<file path="config.mk">
export PLATFORM = asap7
export DESIGN_NAME = pid_loop_scheduler
export DESIGN_NICKNAME = d
export VERILOG_FILES = /design/src/rtl/pid_loop_scheduler.sv
export SDC_FILE = /design/constraint.sdc
export NUM_CORES = 1
export LEC_CHECK = 0
export ABC_AREA = 1
export ABC_CLOCK_PERIOD_IN_PS = 360
export BUFFER_PORTS_ARGS = -buffer_cell BUFx2_ASAP7_75t_R
export CAP_MARGIN = 20
export CORE_ASPECT_RATIO = 0.7
export CORE_MARGIN = 0.5
export CORE_UTILIZATION = 51
export CORNER = TC
export DETAILED_ROUTE_END_ITERATION = 8
export HOLD_SLACK_MARGIN = 5.0
export PLACE_DENSITY = 0.78
export SLEW_MARGIN = 25
export SYNTH_ARGS = -nofsm -noshare
export SYNTH_HDL_FRONTEND = slang
export SYNTH_SLANG_ARGS = --single-unit
export TNS_END_PERCENT = 20
</file>
<file path="constraint.sdc">
# times in ps, capacitances in fF
create_clock -name clk -period 360 [get_ports clk]
set_input_delay 90 -clock clk [delete_from_list [all_inputs] [get_ports clk]]
set_output_delay 90 -clock clk [all_outputs]
set_load 10 [all_outputs]
</file>
<file path="src/rtl/pid_loop_scheduler.sv">
// pid_loop_scheduler
// Host-side sequencer for the kf_top PID micro-core. It issues START, primes
// the core with zero words, then streams Kp, Ki, Kd, setpoint and measurement
// once per control loop. When the core PC reaches END_PC, it captures the PID
// output from the core data bank and presents it with a one-cycle valid pulse.
//
// Ports:
//   clk, rst_n      system clock, asynchronous active-low reset
//   enable          level, 1 = run the scheduler
//   sample_req      1-cycle strobe, latch setpoint/meas into the staging entry
//   setpoint, meas  sign-magnitude sample inputs
//   kp, ki, kd      gains, sampled at the first word of every LOAD
//   core_pc         core sequencer program counter
//   core_data_out   core combinational read of bank[core_dir]
//   core_start      1-cycle START pulse to the core
//   core_data_in    operand word to the core
//   core_dir        bank read address (OUT_ADDR while RUN, else 0)
//   result          last captured PID output
//   result_valid    1-cycle pulse, result updated
//   stale           1 = last loop reused the previous sample
//   err_timeout     sticky timeout flag, cleared by enable=0 or reset
//   overrun         sticky, a staged sample was overwritten before use
module pid_loop_scheduler #(
   parameter int W        = 24,
   parameter int ADDRW    = 5,
   parameter int PCW      = 8,
   parameter int END_PC   = 27,
   parameter int OUT_ADDR = 8,
   parameter int PRIME_N  = 2,
   parameter int TIMEOUT  = 300
) (
   input  logic             clk,
   input  logic             rst_n,
   input  logic             enable,
   input  logic             sample_req,
   input  logic [W-1:0]     setpoint,
   input  logic [W-1:0]     meas,
   input  logic [W-1:0]     kp,
   input  logic [W-1:0]     ki,
   input  logic [W-1:0]     kd,
   input  logic [PCW-1:0]   core_pc,
   input  logic [W-1:0]     core_data_out,
   output logic             core_start,
   output logic [W-1:0]     core_data_in,
   output logic [ADDRW-1:0] core_dir,
   output logic [W-1:0]     result,
   output logic             result_valid,
   output logic             stale,
   output logic             err_timeout,
   output logic             overrun
);

   localparam int TW   = $clog2(TIMEOUT + 1);
   localparam int CNTW = (TW > 3) ? TW : 3;

   typedef enum logic [2:0] {
      S_IDLE,
      S_START,
      S_PRIME,
      S_LOAD,
      S_RUN,
      S_FAULT
   } state_t;

   state_t          state_q;
   state_t          state_d;
   logic [CNTW-1:0] cnt;
   logic [W-1:0]    ki_q;
   logic [W-1:0]    kd_q;
   logic [W-1:0]    held_sp;
   logic [W-1:0]    held_ms;
   logic            stg_valid;
   logic [W-1:0]    stg_sp;
   logic [W-1:0]    stg_ms;
   logic            end_hit;
   logic            word0;
   logic            consume;

   assign end_hit = (state_q == S_RUN) && (core_pc == PCW'(END_PC));
   assign word0   = (state_q == S_LOAD) && (cnt == '0);
   assign consume = word0 && stg_valid;

   // State register. Reset drops straight back to IDLE, so START is only
   // reissued once enable is seen high again.
   always_ff @(posedge clk or negedge rst_n) begin
      if (!rst_n) begin
         state_q <= S_IDLE;
      end else begin
         state_q <= state_d;
      end
   end

   // Next-state logic. Enable is only looked at in IDLE, at loop end and in
   // FAULT, so a loop that is already underway always runs through capture
   // before the scheduler parks.
   always_comb begin
      state_d = state_q;
      case (state_q)
         S_IDLE: begin
            if (enable) state_d = S_START;
         end
         S_START: begin
            state_d = S_PRIME;
         end
         S_PRIME: begin
            if (cnt == CNTW'(PRIME_N - 1)) state_d = S_LOAD;
         end
         S_LOAD: begin
            if (cnt == CNTW'(4)) state_d = S_RUN;
         end
         S_RUN: begin
            if (end_hit) begin
               state_d = enable ? S_LOAD : S_IDLE;
            end else if (cnt == CNTW'(TIMEOUT)) begin
               state_d = S_FAULT;
            end
         end
         S_FAULT: begin
            if (!enable) state_d = S_IDLE;
         end
         default: state_d = S_IDLE;
      endcase
   end

   // Output decode. Word 0 forwards kp live because the gains are sampled on
   // that very cycle. The later words come from the registers loaded at that
   // same edge.
   always_comb begin
      core_start   = 1'b0;
      core_data_in = '0;
      core_dir     = '0;
      case (state_q)
         S_START: core_start = 1'b1;
         S_LOAD: begin
            case (cnt)
               CNTW'(0): core_data_in = kp;
               CNTW'(1): core_data_in = ki_q;
               CNTW'(2): core_data_in = kd_q;
               CNTW'(3): core_data_in = held_sp;
               CNTW'(4): core_data_in = held_ms;
               default:  core_data_in = '0;
            endcase
         end
         S_RUN:   core_dir = ADDRW'(OUT_ADDR);
         default: ;
      endcase
   end

   // Shared phase counter. It restarts on every state change and counts the
   // prime words, the load word index and the RUN cycles.
   always_ff @(posedge clk or negedge rst_n) begin
      if (!rst_n) begin
         cnt <= '0;
      end else if (state_d != state_q) begin
         cnt <= '0;
      end else if (state_q == S_PRIME || state_q == S_LOAD || state_q == S_RUN) begin
         cnt <= cnt + CNTW'(1);
      end
   end

   // Gain and sample capture at LOAD word 0. A fresh staged sample becomes
   // the held sample. Otherwise the held sample is resent and flagged stale.
   always_ff @(posedge clk or negedge rst_n) begin
      if (!rst_n) begin
         ki_q    <= '0;
         kd_q    <= '0;
         held_sp <= '0;
         held_ms <= '0;
         stale   <= 1'b0;
      end else if (word0) begin
         ki_q  <= ki;
         kd_q  <= kd;
         stale <= !stg_valid;
         if (stg_valid) begin
            held_sp <= stg_sp;
            held_ms <= stg_ms;
         end
      end
   end

   // One-entry staging buffer. A request on the consumption cycle refills the
   // entry that is being drained, so it does not count as an overrun.
   always_ff @(posedge clk or negedge rst_n) begin
      if (!rst_n) begin
         stg_valid <= 1'b0;
         stg_sp    <= '0;
         stg_ms    <= '0;
      end else if (sample_req) begin
         stg_valid <= 1'b1;
         stg_sp    <= setpoint;
         stg_ms    <= meas;
      end else if (consume) begin
         stg_valid <= 1'b0;
      end
   end

   // Result capture on the edge that sees END_PC. The valid pulse lines up
   // with Kp going out for the next loop.
   always_ff @(posedge clk or negedge rst_n) begin
      if (!rst_n) begin
         result       <= '0;
         result_valid <= 1'b0;
      end else begin
         result_valid <= end_hit;
         if (end_hit) result <= core_data_out;
      end
   end

   // Sticky status flags. Setting takes priority, and dropping enable clears
   // them. This is how FAULT is acknowledged.
   always_ff @(posedge clk or negedge rst_n) begin
      if (!rst_n) begin
         err_timeout <= 1'b0;
         overrun     <= 1'b0;
      end else begin
         if (state_d == S_FAULT) begin
            err_timeout <= 1'b1;
         end else if (!enable) begin
            err_timeout <= 1'b0;
         end
         if (sample_req && stg_valid && !consume) begin
            overrun <= 1'b1;
         end else if (!enable) begin
            overrun <= 1'b0;
         end
      end
   end

endmodule

</file>
==> Implementation_results.wiki, run 1 <==
{| class="wikitable"
! Metric !! Value
|-
| TritonCTS Sinks || around 190
|-
| RSZ-0062 raised after global routing || yes
|-
| Run status || finished, violations left
|-
| Total wire length after detailed routing || 2905 um
|-
| Worst path required time || about 270 ps
|-
| Yosys top cell by area || DFFASRHQNx1_ASAP7_75t_R
|-
| Power per unit of standard cell area || 13560 mW/mm2
|-
| Worst hold margin || between 15 and 20 ps
|-
| Top post-synthesis cells by count || 185 x DFFASRHQNx1_ASAP7_75t_R, 183 x NOR2x1_ASAP7_75t_R, 173 x AO21x1_ASAP7_75t_R
|-
| Total core area || approximately 260 um2
|-
| Finished Core Util || 0.6590
|-
| Number of global-route vias before repair || between 9000 and 10000
|-
| Maximum clock skew at final layout || between 5 and 6 ps
|-
| Maximum clock insertion buffer count || 2
|-
| Fraction of power spent switching nets || 0.4118
|-
| Number of cells on the worst reg-to-reg path || 8
|-
| R2R Path End || kd_q[6]$_DFFE_PN0P_
|-
| Clock Pin Slew Worst Setup and Hold Paths || 19 ps
|-
| Path type of the worst min-delay path || in2reg
|-
| Critical-path maximum fanout || 11
|-
| Number of DRC markers in iteration 0 || ~250
|-
| Cell area after technology mapping || 136.2 um2
|-
| Leading cell types by total area after synthesis || DFFASRHQNx1_ASAP7_75t_R 51%, NOR2x1_ASAP7_75t_R 12%, AO21x1_ASAP7_75t_R 11%
|-
| Floorplan die area || 301.2 um2
|-
| Final Setup Violations || 25
|-
| Share of layout cells above drive strength 1 || 0.2729
|-
| Via/cell ratio || approximately 6.7
|-
| Dpl hpwl || between 2000 and 2500 um
|-
| Worst Hold Path Cells || 2
|-
| Ratio of final minimum period to clock period || 1.274
|-
| Proportion of synthesized chip area in sequential cells || 0.5149
|-
| Failing checks || negative setup slack
|-
| Origin of the worst min-delay path || setpoint[9]
|-
| H-tree level count || 4
|-
| Final weighted congestion in routability-driven placement || 0.5730
|-
| Detailed-routing wirelength on M2 || a little over 1000 um
|-
| Syn_area_per_cell || 0.1505 um2
|-
| Reg-to-Reg Start || cnt[8]$_DFFE_PN0P_
|-
| Library cell with the highest instance count after synthesis || DFFASRHQNx1_ASAP7_75t_R
|-
| Final Hold Viols || 0
|-
| DRC errors left || 0
|-
| Final net count || about 1500
|-
| Sum of overflow across all layers after global routing || 0
|-
| Total count of max-transition violations in the final report || 0
|-
| Proportion of power drawn by combinational gates || 0.438
|-
| Number of nets still failing antenna checks after routing || 0
|-
| Number of buffers added by the clock tree synthesis step || 17
|-
| Number of storage elements in the synthesis netlist || 185
|-
| Worst-case hold path end point || stg_sp[9]$_DFFE_PN0P_
|-
| Synthesis warning total || 1
|-
| Net Switching || roughly 0.97 mW
|-
| First-pass GRT wire length || between 4000 and 5000 um
|-
| Total I/O pin count || 214
|-
| Top-area cell type share of the netlist area || 0.5149
|-
| Overall die height || about 15 um
|-
| Via count || 9618
|-
| Highest clock rate || 2180 MHz
|-
| Leakage || between 100 and 150 nW
|-
| Area Growth Syn to Fin || 26.98%
|-
| Fin Setup TNS || -2220 ps
|-
| Cells after Synth || 905
|-
| Layout filler cell count || about 1300
|-
| Routed length on M4 || ~400 um
|-
| Horizontal die dimension || 20.53 um
|-
| Clock latency at the later pin of the worst-skew pair || 87 ps
|-
| Root buf cell || BUFx4_ASAP7_75t_R
|-
| Ant. Diodes || 0
|-
| Internal power || 1.379 mW
|-
| Transition time at the pin with the least slew margin || 137.6 ps
|-
| CTS tree || built
|-
| Sum of internal, switching and leakage power || ~2.3 mW
|-
| M3 Routed Length || 1379 um
|-
| Worst vdd ir || ~5.1 mV
|-
| Post-layout min period || between 400 and 500 ps
|-
| CP Launch Type || register
|-
| Crit path setup slack, layout || -98.79 ps
|-
| Sequential share of power || 0.361
|-
| Clock share of power || 0.201
|-
| Number of search-and-repair iterations in the first detailed-routing pass || 4
|-
| Worst slew margin relative to its limit || 0.5700
|-
| Post-synth cell types || 32
|-
| Worst Path Arrival || 369 ps
|-
| Routed wire per std cell || 2.016 um
|-
| Number of rows in the core area || 50
|-
| Fraction of registers with async set/reset || 1.000
|-
| Startpoint-to-endpoint class of the critical path || reg2out
|-
| Number of max-cap violations || 0
|-
| Post-synth top flop || DFFASRHQNx1_ASAP7_75t_R
|-
| Total Routing Usage GR || 0.1215
|-
| Maximum number of pins on one net before global-route repair || 80
|-
| Register-to-Register Setup Slack || ~19 ps
|-
| Count of buffers from port buffering || ~210
|-
| Worst setup EP type || output port
|-
| Effective utilization at floorplan || 0.5190
|}
## registers in the layout (all words and copies together), names as in the netlist
name,flops
stale,1
result_valid,1
held_ms,24
ki_q,24
overrun,1
state_q,3
stg_valid,1
cnt,9
result,24
stg_sp,24
stg_ms,24
err_timeout,1
held_sp,24
kd_q,24
## worst max-delay path by stage
stage | from | endpoint | slack, ps | cells after the start
3_5_place_dp | cnt[4]$_DFFE_PN0P_ | core_data_in[17] | -15 | 7
3_3_place_gp | cnt[4]$_DFFE_PN0P_ | core_data_in[17] | -6 | 7
4_1_cts | cnt[8]$_DFFE_PN0P_ | core_data_in[18] | -97 | 8
2_1_floorplan | cnt[7]$_DFFE_PN0P_ | core_data_in[15] | -11 | 6
6_report | cnt[8]$_DFFE_PN0P_ | core_data_in[11] | -99 | 8
5_1_grt | cnt[5]$_DFFE_PN0P_ | core_data_in[18] | -109 | 8
## layout make-up
class	count	area [um2]	share of cell area
Tap cell	100	2.916	0.01686
Multi-Input combinational cell	543	56.54	0.3269
Clock buffer	20	3.820	0.02209
Tie cell	189	8.267	0.04780
Clock inverter	12	1.123	0.006491
Timing Repair Buffer	273	24.79	0.1433
Inverter	119	5.365	0.03102
Sequential cell	185	70.13	0.4055
## cell usage in the layout, fill, tap and decap left out, types with 6 or more instances in the layout
master                   netlist  final
AO21x1_ASAP7_75t_R           173    173
INVx1_ASAP7_75t_R            114    113
XOR2x2_ASAP7_75t_R             6      6
AOI211x1_ASAP7_75t_R           9      9
BUFx3_ASAP7_75t_R             15     39
NOR2x1_ASAP7_75t_R           183    183
AOI221x1_ASAP7_75t_R          21     21
AOI21x1_ASAP7_75t_R           35     35
TIEHIx1_ASAP7_75t_R            1    185
BUFx2_ASAP7_75t_R             39    183
AND2x2_ASAP7_75t_R            27     27
BUFx6f_ASAP7_75t_R             0     46
NAND2x1_ASAP7_75t_R           15     15
AOI22x1_ASAP7_75t_R           24     24
DFFASRHQNx1_ASAP7_75t_R      185    185
BUFx10_ASAP7_75t_R             0     18
OAI21x1_ASAP7_75t_R           10     10
NOR2x2_ASAP7_75t_R             6      6
## worst max-delay path, stage by stage, from the launching register on
cell                     delay [ps]
DFFASRHQNx1_ASAP7_75t_R          71
NAND3x1_ASAP7_75t_R              25
BUFx3_ASAP7_75t_R                26
OR4x1_ASAP7_75t_R                39
INVx2_ASAP7_75t_R                20
BUFx6f_ASAP7_75t_R               27
AOI221x1_ASAP7_75t_R             20
AOI21x1_ASAP7_75t_R              23
BUFx6f_ASAP7_75t_R               27
## per-stage QoR
step           instance area [um2]  cells  setup slack [ps]
4_1_cts                      172.4   1439            -97.28
2_1_floorplan                145.3   1092            -11.07
5_1_grt                      172.9   1441            -109.4
3_5_place_dp                 164.6   1400            -15.01
3_3_place_gp                 164.6   1400            -6.158
6_report                     172.9   1441            -98.79
## cell families after synthesis
kind of cell,count (synthesis),synth area share
compound gates,281,0.2268
simple gates,255,0.1780
flops,185,0.5149
buf+inv,175,0.07140
xor+xnor,7,0.008242
other cells,2,0.0006423
## power groups by stage
stage	sequential, mW	clock (mW)	combinational, mW
after floorplan	0.850	0	0.808
after global placement	0.857	0	0.954
after CTS	0.846	0.476	1.02
final	0.846	0.472	1.03
after detailed placement	0.858	0	0.964
after global routing	0.854	0.491	1.07
## what timing repair did
action,4_1_cts,5_1_grt
gates resized for setup,83,0
setup endpoints to repair,26,26
setup buffers,5,0
hold buffers,0,1
gates cloned,2,0
pin swaps,16,4
hold endpoints to repair,0,6
## layer usage
| layer | GRT usage | share of wire | vias up |
|---|---|---|---|
| M1 | - | - | 3584 |
| M2 | 0.2870 | 0.36 | 5204 |
| M3 | 0.2348 | 0.47 | 705 |
| M4 | 0.04891 | 0.14 | 125 |
| M5 | 0.02853 | 0.030 | 0 |
| M6 | 0 | 0 | 0 |
| M7 | 0 | 0 | - |
No activity file was read; power rests on OpenSTA's default activity.
==> inputs of run 2 (changes only) <==
--- a/config.mk
+++ b/config.mk
@@ -11,11 +11,11 @@
 export CAP_MARGIN = 20
 export CORE_ASPECT_RATIO = 0.7
 export CORE_MARGIN = 0.5
-export CORE_UTILIZATION = 51
+export CORE_UTILIZATION = 47
 export CORNER = TC
 export DETAILED_ROUTE_END_ITERATION = 8
 export HOLD_SLACK_MARGIN = 5.0
-export PLACE_DENSITY = 0.78
+export PLACE_DENSITY = 0.73
 export SLEW_MARGIN = 25
 export SYNTH_ARGS = -nofsm -noshare
 export SYNTH_HDL_FRONTEND = slang
==> constraint.sdc (replaced) <==
# times in ps, capacitances in fF
create_clock -name clk -period 360 [get_ports clk]
set_input_delay 72 -clock clk [delete_from_list [all_inputs] [get_ports clk]]
set_output_delay 72 -clock clk [all_outputs]
set_load 10 [all_outputs]
==> run 2 against run 1 <==
The run still ends with negative setup slack unresolved. Sequential power is essentially flat. Wire length grew 2.8%. Global-route usage down 0.82 points. Worst hold slack got worse by 0.37 ps. Clock skew up 0.66 ps. First-iteration DRC count rose by 9.5%. Clock-buffer cell count grew 1. Sequential cell count unchanged. Total power grew 0.99%. Non-clock buffer count increased by 117. Clock power grew 2%. Register-to-register slack worse by 16 ps. Critical path type unchanged. Largest cell class unchanged.
==> Implementation_results.wiki, run 2 (synthesized netlist as in run 1, its figures left out) <==
{| class="wikitable"
! Metric !! Value
|-
| Failing checks || negative setup slack (unchanged)
|-
| First-pass GRT wire length || 4682 um (was 4623 um)
|-
| Ant. Diodes || 0 (unchanged)
|-
| Worst setup EP type || output port (unchanged)
|-
| H-tree level count || 4 (unchanged)
|-
| Horizontal die dimension || 21.35 um (was 20.53 um)
|-
| Worst path required time || 288 ps (was 270 ps)
|-
| Number of cells on the worst reg-to-reg path || 8 (unchanged)
|-
| Highest clock rate || 2280 MHz (was 2180 MHz)
|-
| Overall die height || 15.24 um (was 14.67 um)
|-
| Post-placement cell area || 163.8 um2 (was 164.6 um2)
|-
| Effective utilization at floorplan || 0.4778 (was 0.5190)
|-
| R2R Path End || ki_q[19]$_DFFE_PN0P_ (was kd_q[6]$_DFFE_PN0P_)
|-
| Number of DRC markers in iteration 0 || 276 (was 252)
|-
| Via/cell ratio || 6.445 (was 6.675)
|-
| Leakage || 134.2 nW (was 126.7 nW)
|-
| Worst Hold Path Cells || 3 (was 2)
|-
| Clock latency at the later pin of the worst-skew pair || 87 ps (about the same)
|-
| Number of max-cap violations || 0 (unchanged)
|-
| Maximum number of pins on one net before global-route repair || 91 (was 80)
|-
| Transition time at the pin with the least slew margin || 187.8 ps (was 137.6 ps)
|-
| Number of buffers added by the clock tree synthesis step || 17 (unchanged)
|-
| Final weighted congestion in routability-driven placement || 0.5722 (was 0.5730)
|-
| Ratio of final minimum period to clock period || 1.218 (was 1.274)
|-
| Total Routing Usage GR || 0.1132 (was 0.1215)
|-
| Number of nets still failing antenna checks after routing || 0 (unchanged)
|-
| Run status || finished, violations left (unchanged)
|-
| CTS tree || built (unchanged)
|-
| Worst vdd ir || 5.879 mV (was 5.104 mV)
|-
| Via count || 10060 (was 9618)
|-
| Finished Cell Area || 181.8 um2 (was 172.9 um2)
|-
| Total core area || 285.1 um2 (was 262.4 um2)
|-
| Worst-case hold path end point || stg_sp[20]$_DFFE_PN0P_ (was stg_sp[9]$_DFFE_PN0P_)
|-
| Path type of the worst min-delay path || in2reg (unchanged)
|-
| Share of layout cells above drive strength 1 || 0.3336 (was 0.2729)
|-
| Reg-to-Reg Start || cnt[7]$_DFFE_PN0P_ (was cnt[8]$_DFFE_PN0P_)
|-
| Worst Path Arrival || 367 ps (was 369 ps)
|-
| Dpl hpwl || 2106 um (was 2203 um)
|-
| Sequential cell area in the final layout || 70.13 um2 (unchanged)
|-
| Crit path setup slack, layout || -78.66 ps (was -98.79 ps)
|-
| Critical-path maximum fanout || 21 (was 11)
|-
| CP Launch Type || register (unchanged)
|-
| Routed wire per std cell || 1.914 um (was 2.016 um)
|-
| Area of the multi-input gates || 56.75 um2 (was 56.54 um2)
|-
| Power per unit of standard cell area || 13020 mW/mm2 (was 13560 mW/mm2)
|-
| Total I/O pin count || 214 (unchanged)
|-
| Most common cell after layout, fill and taps aside || BUFx2_ASAP7_75t_R
|-
| Post-layout min period || 438.7 ps (was 458.8 ps)
|-
| Count of buffers from port buffering || 209 (unchanged)
|-
| Number of search-and-repair iterations in the first detailed-routing pass || 4 (unchanged)
|-
| Maximum clock skew at final layout || 6.219 ps (was 5.557 ps)
|-
| Total count of max-transition violations in the final report || 0 (unchanged)
|-
| Final Hold Viols || 0 (unchanged)
|-
| TritonCTS Sinks || 185 (unchanged)
|-
| Floorplan die area || 325.4 um2 (was 301.2 um2)
|-
| DRC errors left || 0 (unchanged)
|-
| Layout filler cell count || 1504 (was 1345)
|-
| Worst slew margin relative to its limit || 0.4131 (was 0.5700)
|-
| Maximum clock insertion buffer count || 2 (unchanged)
|-
| Fin Setup TNS || -1727 ps (was -2220 ps)
|-
| Clock Pin Slew Worst Setup and Hold Paths || 19 ps (about the same)
|-
| Root buf cell || BUFx4_ASAP7_75t_R (unchanged)
|-
| RSZ-0062 raised after global routing || yes (unchanged)
|-
| Number of global-route vias before repair || 9477 (was 9208)
|-
| Area Growth Syn to Fin || 33.51% (was 26.98%)
|-
| Register-to-Register Setup Slack || 3 ps (was 19 ps)
|-
| Final net count || 1601 (was 1484)
|-
| Origin of the worst min-delay path || setpoint[20] (was setpoint[9])
|-
| Number of rows in the core area || 52 (was 50)
|-
| Total wire length after detailed routing || 2987 um (was 2905 um)
|-
| Startpoint-to-endpoint class of the critical path || reg2out (unchanged)
|-
| Commonest cells after routing, fill and taps aside || 305 x BUFx2_ASAP7_75t_R, 185 x DFFASRHQNx1_ASAP7_75t_R, 185 x TIEHIx1_ASAP7_75t_R, 182 x NOR2x1_ASAP7_75t_R, 173 x AO21x1_ASAP7_75t_R (was 185 x DFFASRHQNx1_ASAP7_75t_R, 185 x TIEHIx1_ASAP7_75t_R, 183 x NOR2x1_ASAP7_75t_R, 183 x BUFx2_ASAP7_75t_R, 173 x AO21x1_ASAP7_75t_R)
|-
| Final Setup Violations || 24 (was 25)
|-
| Sum of overflow across all layers after global routing || 0 (unchanged)
|}
-- run 2: cell types whose count changed in the layout (fill, tap and decap cells not counted), sizes merged --
cell and change:
INV -4, BUF +118, CKINVDC +2
-- run 2: through the flow --
| stage | power [mW] | hold WS (ps) | utilization | worst slack, ps | cells |
|---|---|---|---|---|---|
| after floorplan | 1.652 | 50.84 | - | -2.357 | 1092 |
| after global placement | 1.813 | 58.07 | 0.5746 | 5.829 | 1393 |
| after detailed placement | 1.822 | 58.69 | 0.5746 | 5.634 | 1393 |
| after CTS | 2.365 | 5.647 | 0.6337 | -76.75 | 1552 |
| after global routing | 2.450 | 12.23 | 0.6379 | -90.50 | 1561 |
| final | 2.368 | 19.43 | 0.6379 | -78.66 | 1561 |
-- run 2: worst max-delay path by stage --
| stage | from | end | slack (ps) | cells past startpoint |
|---|---|---|---|---|
| after global placement | cnt[8]$_DFFE_PN0P_ | core_data_in[18] | 6 | 7 |
| after global routing | cnt[3]$_DFFE_PN0P_ | core_data_in[20] | -90 | 7 |
| final | cnt[8]$_DFFE_PN0P_ | core_data_in[18] | -79 | 7 |
| after CTS | cnt[5]$_DFFE_PN0P_ | core_data_in[21] | -77 | 7 |
| after detailed placement | cnt[4]$_DFFE_PN0P_ | core_data_in[12] | 6 | 8 |
| after floorplan | cnt[7]$_DFFE_PN0P_ | core_data_in[10] | -2 | 7 |
-- run 2: final cells by class --
type	instances	share of cell area
flip-flops and latches	185	0.3857
clock inverters	10	0.007858
multi-input cells	543	0.3121
clock buffers	21	0.02213
repair buffers	390	0.1804
tie cells	189	0.04546
inverters	119	0.02975
well taps	104	0.01668
-- run 2: power by group --
| group | switching (mW) | internal, mW | total (mW) | leakage (nW) |
|---|---|---|---|---|
| clock | 0.237 | 0.246 | 0.483 | 7.21 |
| sequential | 0.104 | 0.741 | 0.845 | 30.3 |
| combinational | 0.625 | 0.415 | 1.04 | 96.7 |
-- run 2: repair_timing --
item | 4_1_cts | 5_1_grt
setup endpoints to repair | 25 | 25
setup buffers | 8 | 4
cloned | 1 | 2
pin swaps | 2 | 14
hold buffers | 119 | 3
gates resized for setup | 80 | 15
hold endpoints to repair | 158 | 3
-- run 2: critical path, cell delays in order (launching register included) --
cell and delay [ps]:
DFFASRHQNx1_ASAP7_75t_R 67, BUFx3_ASAP7_75t_R 27, AND3x1_ASAP7_75t_R 38, AND3x2_ASAP7_75t_R 42, BUFx12f_ASAP7_75t_R 27, AOI22x1_ASAP7_75t_R 23, AOI21x1_ASAP7_75t_R 19, BUFx6f_ASAP7_75t_R 26
-- run 2: layer usage --
layer / vias to the layer above / GRT usage / wire length [um]
M1: 3817 / - / -
M2: 5422 / 0.2720 / 1118
M3: 677 / 0.2158 / 1417
M4: 144 / 0.04728 / 359
M5: 0 / 0.02393 / 91
M6: 0 / 0 / 0
M7: - / 0 / 0
==> inputs of run 3 (changes only) <==
--- a/config.mk
+++ b/config.mk
@@ -5,7 +5,6 @@
 export SDC_FILE = /design/constraint.sdc
 export NUM_CORES = 1
 export LEC_CHECK = 0
-export ABC_AREA = 1
 export ABC_CLOCK_PERIOD_IN_PS = 360
 export BUFFER_PORTS_ARGS = -buffer_cell BUFx2_ASAP7_75t_R
 export CAP_MARGIN = 20
==> run 3 against run 2 <==
The flow still finishes with violations (negative setup slack). Critical path type unchanged. Via count increased by 0.58%. Wire length grew 7.5%. Sequential cell count did not move. Sequential share of layout area rose by 2.3 points. Combinational power increased by 4%. Non-clock buffer count down 23.
==> Implementation_results.wiki, run 3 <==
{| class="wikitable"
! Metric !! Value
|-
| Run status || finished, violations left (unchanged)
|-
| Failing checks || negative setup slack (unchanged)
|-
| Number of buffers and inverters on the critical path || 2 (was 3)
|-
| Synthesis warning total || 1 (unchanged)
|-
| Number of search-and-repair iterations in the first detailed-routing pass || 6 (was 4)
|-
| Stage delay of the slowest cell on the critical path || 60 ps (was 67 ps)
|-
| Root buf cell || BUFx4_ASAP7_75t_R (unchanged)
|-
| Sum of overflow across all layers after global routing || 0 (unchanged)
|-
| Path type of the worst min-delay path || in2reg (unchanged)
|-
| Worst setup endpoint || core_data_in[4] (was core_data_in[18])
|-
| Number of buffers added by the clock tree synthesis step || 17 (unchanged)
|-
| Routed wire per std cell || 2.214 um (was 1.914 um)
|-
| Total wire length after detailed routing || 3212 um (was 2987 um)
|-
| Worst path required time || 288 ps (about the same)
|-
| Commonest cells after routing, fill and taps aside || 301 x BUFx2_ASAP7_75t_R, 185 x DFFASRHQNx1_ASAP7_75t_R, 185 x TIEHIx1_ASAP7_75t_R, 144 x NOR2x1_ASAP7_75t_R, 122 x AO21x1_ASAP7_75t_R (was 305 x BUFx2_ASAP7_75t_R, 185 x DFFASRHQNx1_ASAP7_75t_R, 185 x TIEHIx1_ASAP7_75t_R, 182 x NOR2x1_ASAP7_75t_R, 173 x AO21x1_ASAP7_75t_R)
|-
| Number of max-cap violations || 0 (unchanged)
|-
| Maximum number of pins on one net before global-route repair || 115 (was 91)
|-
| Most used cell along the critical path || BUFx6f_ASAP7_75t_R
|-
| Worst vdd ir || 8.640 mV (was 5.879 mV)
|-
| Cell area after technology mapping || 129.8 um2 (was 136.2 um2)
|-
| Kind of cell with the highest combined delay on the critical path || simple AND/OR/NAND/NOR gates (was buffers and inverters)
|-
| Worst setup EP type || output port (unchanged)
|-
| Worst slew margin relative to its limit || 0.5059 (was 0.4131)
|-
| Number of rows in the core area || 51 (was 52)
|-
| Worst Path Arrival || 366 ps (was 367 ps)
|-
| Total count of max-transition violations in the final report || 0 (unchanged)
|-
| Final Setup Violations || 24 (unchanged)
|-
| Post-synth top flop || DFFASRHQNx1_ASAP7_75t_R (unchanged)
|-
| Final weighted congestion in routability-driven placement || 0.5905 (was 0.5722)
|-
| Via count || 10120 (was 10060)
|-
| Effective utilization at floorplan || 0.4755 (was 0.4778)
|-
| Number of DRC markers in iteration 0 || 353 (was 276)
|-
| Power per unit of standard cell area || 15140 mW/mm2 (was 13020 mW/mm2)
|-
| Proportion of synthesized chip area in sequential cells || 0.5404 (was 0.5149)
|-
| Clock latency at the later pin of the worst-skew pair || 86 ps (was 87 ps)
|-
| Origin of the worst setup path || cnt[3]$_DFFE_PN0P_ (was cnt[8]$_DFFE_PN0P_)
|-
| Horizontal die dimension || 20.86 um (was 21.35 um)
|-
| RSZ-0062 raised after global routing || yes (unchanged)
|-
| Reg-to-Reg Start || cnt[3]$_DFFE_PN0P_ (was cnt[7]$_DFFE_PN0P_)
|-
| Post-layout min period || 438.2 ps (was 438.7 ps)
|-
| Detailed-routing wirelength on M2 || 1210 um (was 1118 um)
|-
| Placed instance count || 1298 (was 1393)
|-
| Final net count || 1492 (was 1601)
|-
| Cells after Synth || 830 (was 905)
|-
| CP Launch Type || register (unchanged)
|-
| Maximum clock insertion buffer count || 2 (unchanged)
|-
| Critical-path maximum fanout || 8 (was 21)
|-
| H-tree level count || 4 (unchanged)
|-
| Number of cells on the worst reg-to-reg path || 7 (was 8)
|-
| Register-to-Register Setup Slack || 18 ps (was 3 ps)
|-
| Dpl hpwl || 2337 um (was 2106 um)
|-
| Leading cell types by total area after synthesis || DFFASRHQNx1_ASAP7_75t_R 54%, NOR2x1_ASAP7_75t_R 9.8%, AO21x1_ASAP7_75t_R 8.2% (was DFFASRHQNx1_ASAP7_75t_R 51%, NOR2x1_ASAP7_75t_R 12%, AO21x1_ASAP7_75t_R 11%)
|-
| Post-placement worst setup slack || 6.812 ps (was 5.634 ps)
|-
| Floorplan die area || 310.8 um2 (was 325.4 um2)
|-
| Transition time at the pin with the least slew margin || 158.1 ps (was 187.8 ps)
|-
| Share of layout cells above drive strength 1 || 0.3410 (was 0.3336)
|-
| Yosys top cell by area || DFFASRHQNx1_ASAP7_75t_R (unchanged)
|-
| Final Hold Viols || 0 (unchanged)
|-
| Crit path setup slack, layout || -78.16 ps (was -78.66 ps)
|-
| Routed length on M4 || 459 um (was 359 um)
|-
| Overall die height || 14.90 um (was 15.24 um)
|-
| Cell with the biggest individual delay on the critical path || DFFASRHQNx1_ASAP7_75t_R (unchanged)
|-
| Top-area cell type share of the netlist area || 0.5404 (was 0.5149)
|-
| M3 Routed Length || 1460 um (was 1417 um)
|-
| Total core area || 272.9 um2 (was 285.1 um2)
|-
| Maximum clock skew at final layout || 6.379 ps (was 6.219 ps)
|-
| Number of storage elements in the synthesis netlist || 185 (unchanged)
|-
| Post-placement cell area || 155.2 um2 (was 163.8 um2)
|-
| Total Routing Usage GR || 0.1256 (was 0.1132)
|-
| Finished Core Util || 0.6281 (was 0.6379)
|-
| Via/cell ratio || 6.973 (was 6.445)
|-
| Ratio of final minimum period to clock period || 1.217 (was 1.218)
|-
| Library cell with the highest instance count after synthesis || DFFASRHQNx1_ASAP7_75t_R (unchanged)
|-
| Area Growth Syn to Fin || 32.10% (was 33.51%)
|-
| Logic depth of the worst path, buffers included || 8 (was 7)
|-
| Count of buffers from port buffering || 209 (unchanged)
|-
| Leakage || 125.6 nW (was 134.2 nW)
|-
| Ant. Diodes || 0 (unchanged)
|-
| First-pass GRT wire length || 4906 um (was 4682 um)
|-
| Syn_area_per_cell || 0.1563 um2 (was 0.1505 um2)
|-
| Post-synth cell types || 41 (was 32)
|-
| Clock Pin Slew Worst Setup and Hold Paths || 19 ps (about the same)
|-
| Most common cell after layout, fill and taps aside || BUFx2_ASAP7_75t_R (unchanged)
|-
| Layout filler cell count || 1416 (was 1504)
|-
| Startpoint-to-endpoint class of the critical path || reg2out (unchanged)
|-
| Finished Cell Area || 171.4 um2 (was 181.8 um2)
|-
| Number of nets still failing antenna checks after routing || 0 (unchanged)
|-
| R2R Path End || held_ms[9]$_DFFE_PN0P_ (was ki_q[19]$_DFFE_PN0P_)
|-
| DRC errors left || 0 (unchanged)
|-
| TritonCTS Sinks || 185 (unchanged)
|-
| Highest clock rate || 2282 MHz (was 2280 MHz)
|-
| Number of global-route vias before repair || 9192 (was 9477)
|-
| CTS tree || built (unchanged)
|-
| Number of non-filler instances in the completed layout || 1451 (was 1561)
|-
| Top post-synthesis cells by count || 185 x DFFASRHQNx1_ASAP7_75t_R, 145 x NOR2x1_ASAP7_75t_R, 122 x AO21x1_ASAP7_75t_R (was 185 x DFFASRHQNx1_ASAP7_75t_R, 183 x NOR2x1_ASAP7_75t_R, 173 x AO21x1_ASAP7_75t_R)
|-
| Ordered cell list for the critical path || AND4x1, NAND2x1, OR3x2, BUFx6f, NOR2x1, AO221x1, OA21x2, BUFx6f (was BUFx3, AND3x1, AND3x2, BUFx12f, AOI22x1, AOI21x1, BUFx6f)
|-
| Total I/O pin count || 214 (unchanged)
|-
| Fraction of registers with async set/reset || 1.000 (unchanged)
|}
-- run 3: cell count changes in the layout (fill, tap and decap cells not counted), moves of 21 or more --
cell and delta:
AOI221x1_ASAP7_75t_R -21, AND2x2_ASAP7_75t_R -21, OA21x2_ASAP7_75t_R +27, AOI22x1_ASAP7_75t_R -24, AO21x1_ASAP7_75t_R -51, AO221x1_ASAP7_75t_R +25, INVx1_ASAP7_75t_R -54, NOR2x1_ASAP7_75t_R -38
AND3x1_ASAP7_75t_R +57
-- run 3: final cells by class --
type,count,area (um2),share of cell area
flip-flops and latches,185,70.13,0.4091
multi-input cells,514,51.47,0.3002
repair buffers,367,30.25,0.1765
tie cells,189,8.267,0.04823
clock buffers,25,4.855,0.02832
well taps,102,2.974,0.01735
inverters,62,2.843,0.01659
clock inverters,7,0.6269,0.003657
-- run 3: worst min-delay path by stage --
stage / to / startpoint / slack [ps] / depth (start not counted)
after CTS: stg_ms[11]$_DFFE_PN0P_ / meas[11] / 5 / 2
after global placement: held_ms[2]$_DFFE_PN0P_ / held_ms[2]$_DFFE_PN0P_ / 58 / 1
final: ki_q[12]$_DFFE_PN0P_ / ki[12] / 11 / 2
after detailed placement: held_ms[2]$_DFFE_PN0P_ / held_ms[2]$_DFFE_PN0P_ / 58 / 1
after floorplan: cnt[0]$_DFFE_PN0P_ / rst_n / 51 / 0
after global routing: ki_q[12]$_DFFE_PN0P_ / ki[12] / 5 / 2
-- run 3: timing repair --
item | in CTS | in global routing
hold buffers | 91 | 28
hold endpoints to repair | 129 | 29
gates resized for setup | 68 | 10
cloned | 1 | 0
pin swaps | 2 | 3
setup buffers | 0 | 1
setup endpoints to repair | 25 | 25
-- run 3: cells by family (layout without fill, tap and decap cells) --
family / after synthesis / in the layout / share of synthesized area
buffers and inverters: 129 / 461 / 0.06281
other: 2 / 189 / 0.0006742
DFF: 185 / 185 / 0.5404
AOI/OAI and AO/OA: 258 / 258 / 0.2136
and+or+nand+nor: 248 / 248 / 0.1725
xor gates and xnor gates: 8 / 8 / 0.01000
-- run 3: power by group --
group / internal, mW / total (mW) / leakage, nW / switching, mW
sequential: 0.825 / 1.01 / 32.9 / 0.181
clock: 0.284 / 0.511 / 7.89 / 0.227
combinational: 0.459 / 1.08 / 84.9 / 0.620
total: 1.57 / 2.60 / 126 / 1.03
-- run 3: metrics by stage --
stage / setup TNS, ps / power [mW] / hold WS (ps)
global placement: 0 / 2.010 / 57.98
floorplan: -69.93 / 1.844 / 50.84
global route: -2075 / 2.668 / 5.175
finish: -1787 / 2.596 / 11.16
detailed placement: 0 / 2.022 / 58.46
CTS: -1804 / 2.579 / 5.047
-- run 3: metal layers --
layer / track usage / part of all wire / up-vias
M4: 0.04301 / 0.14 / 129
M5: 0.02499 / 0.026 / 0
M2: 0.3267 / 0.38 / 5514
M6: 0 / 0 / 0
M3: 0.2294 / 0.45 / 841
M7: 0 / 0 / -
M1: - / - / 3634
-- run 3: worst reg2reg max path, stage by stage (launching register included) --
cell	delay, ps
DFFASRHQNx1_ASAP7_75t_R	60
AND4x1_ASAP7_75t_R	38
BUFx3_ASAP7_75t_R	21
AND2x2_ASAP7_75t_R	21
AND3x2_ASAP7_75t_R	39
BUFx24_ASAP7_75t_R	41
AND3x1_ASAP7_75t_R	98
AOI21x1_ASAP7_75t_R	13
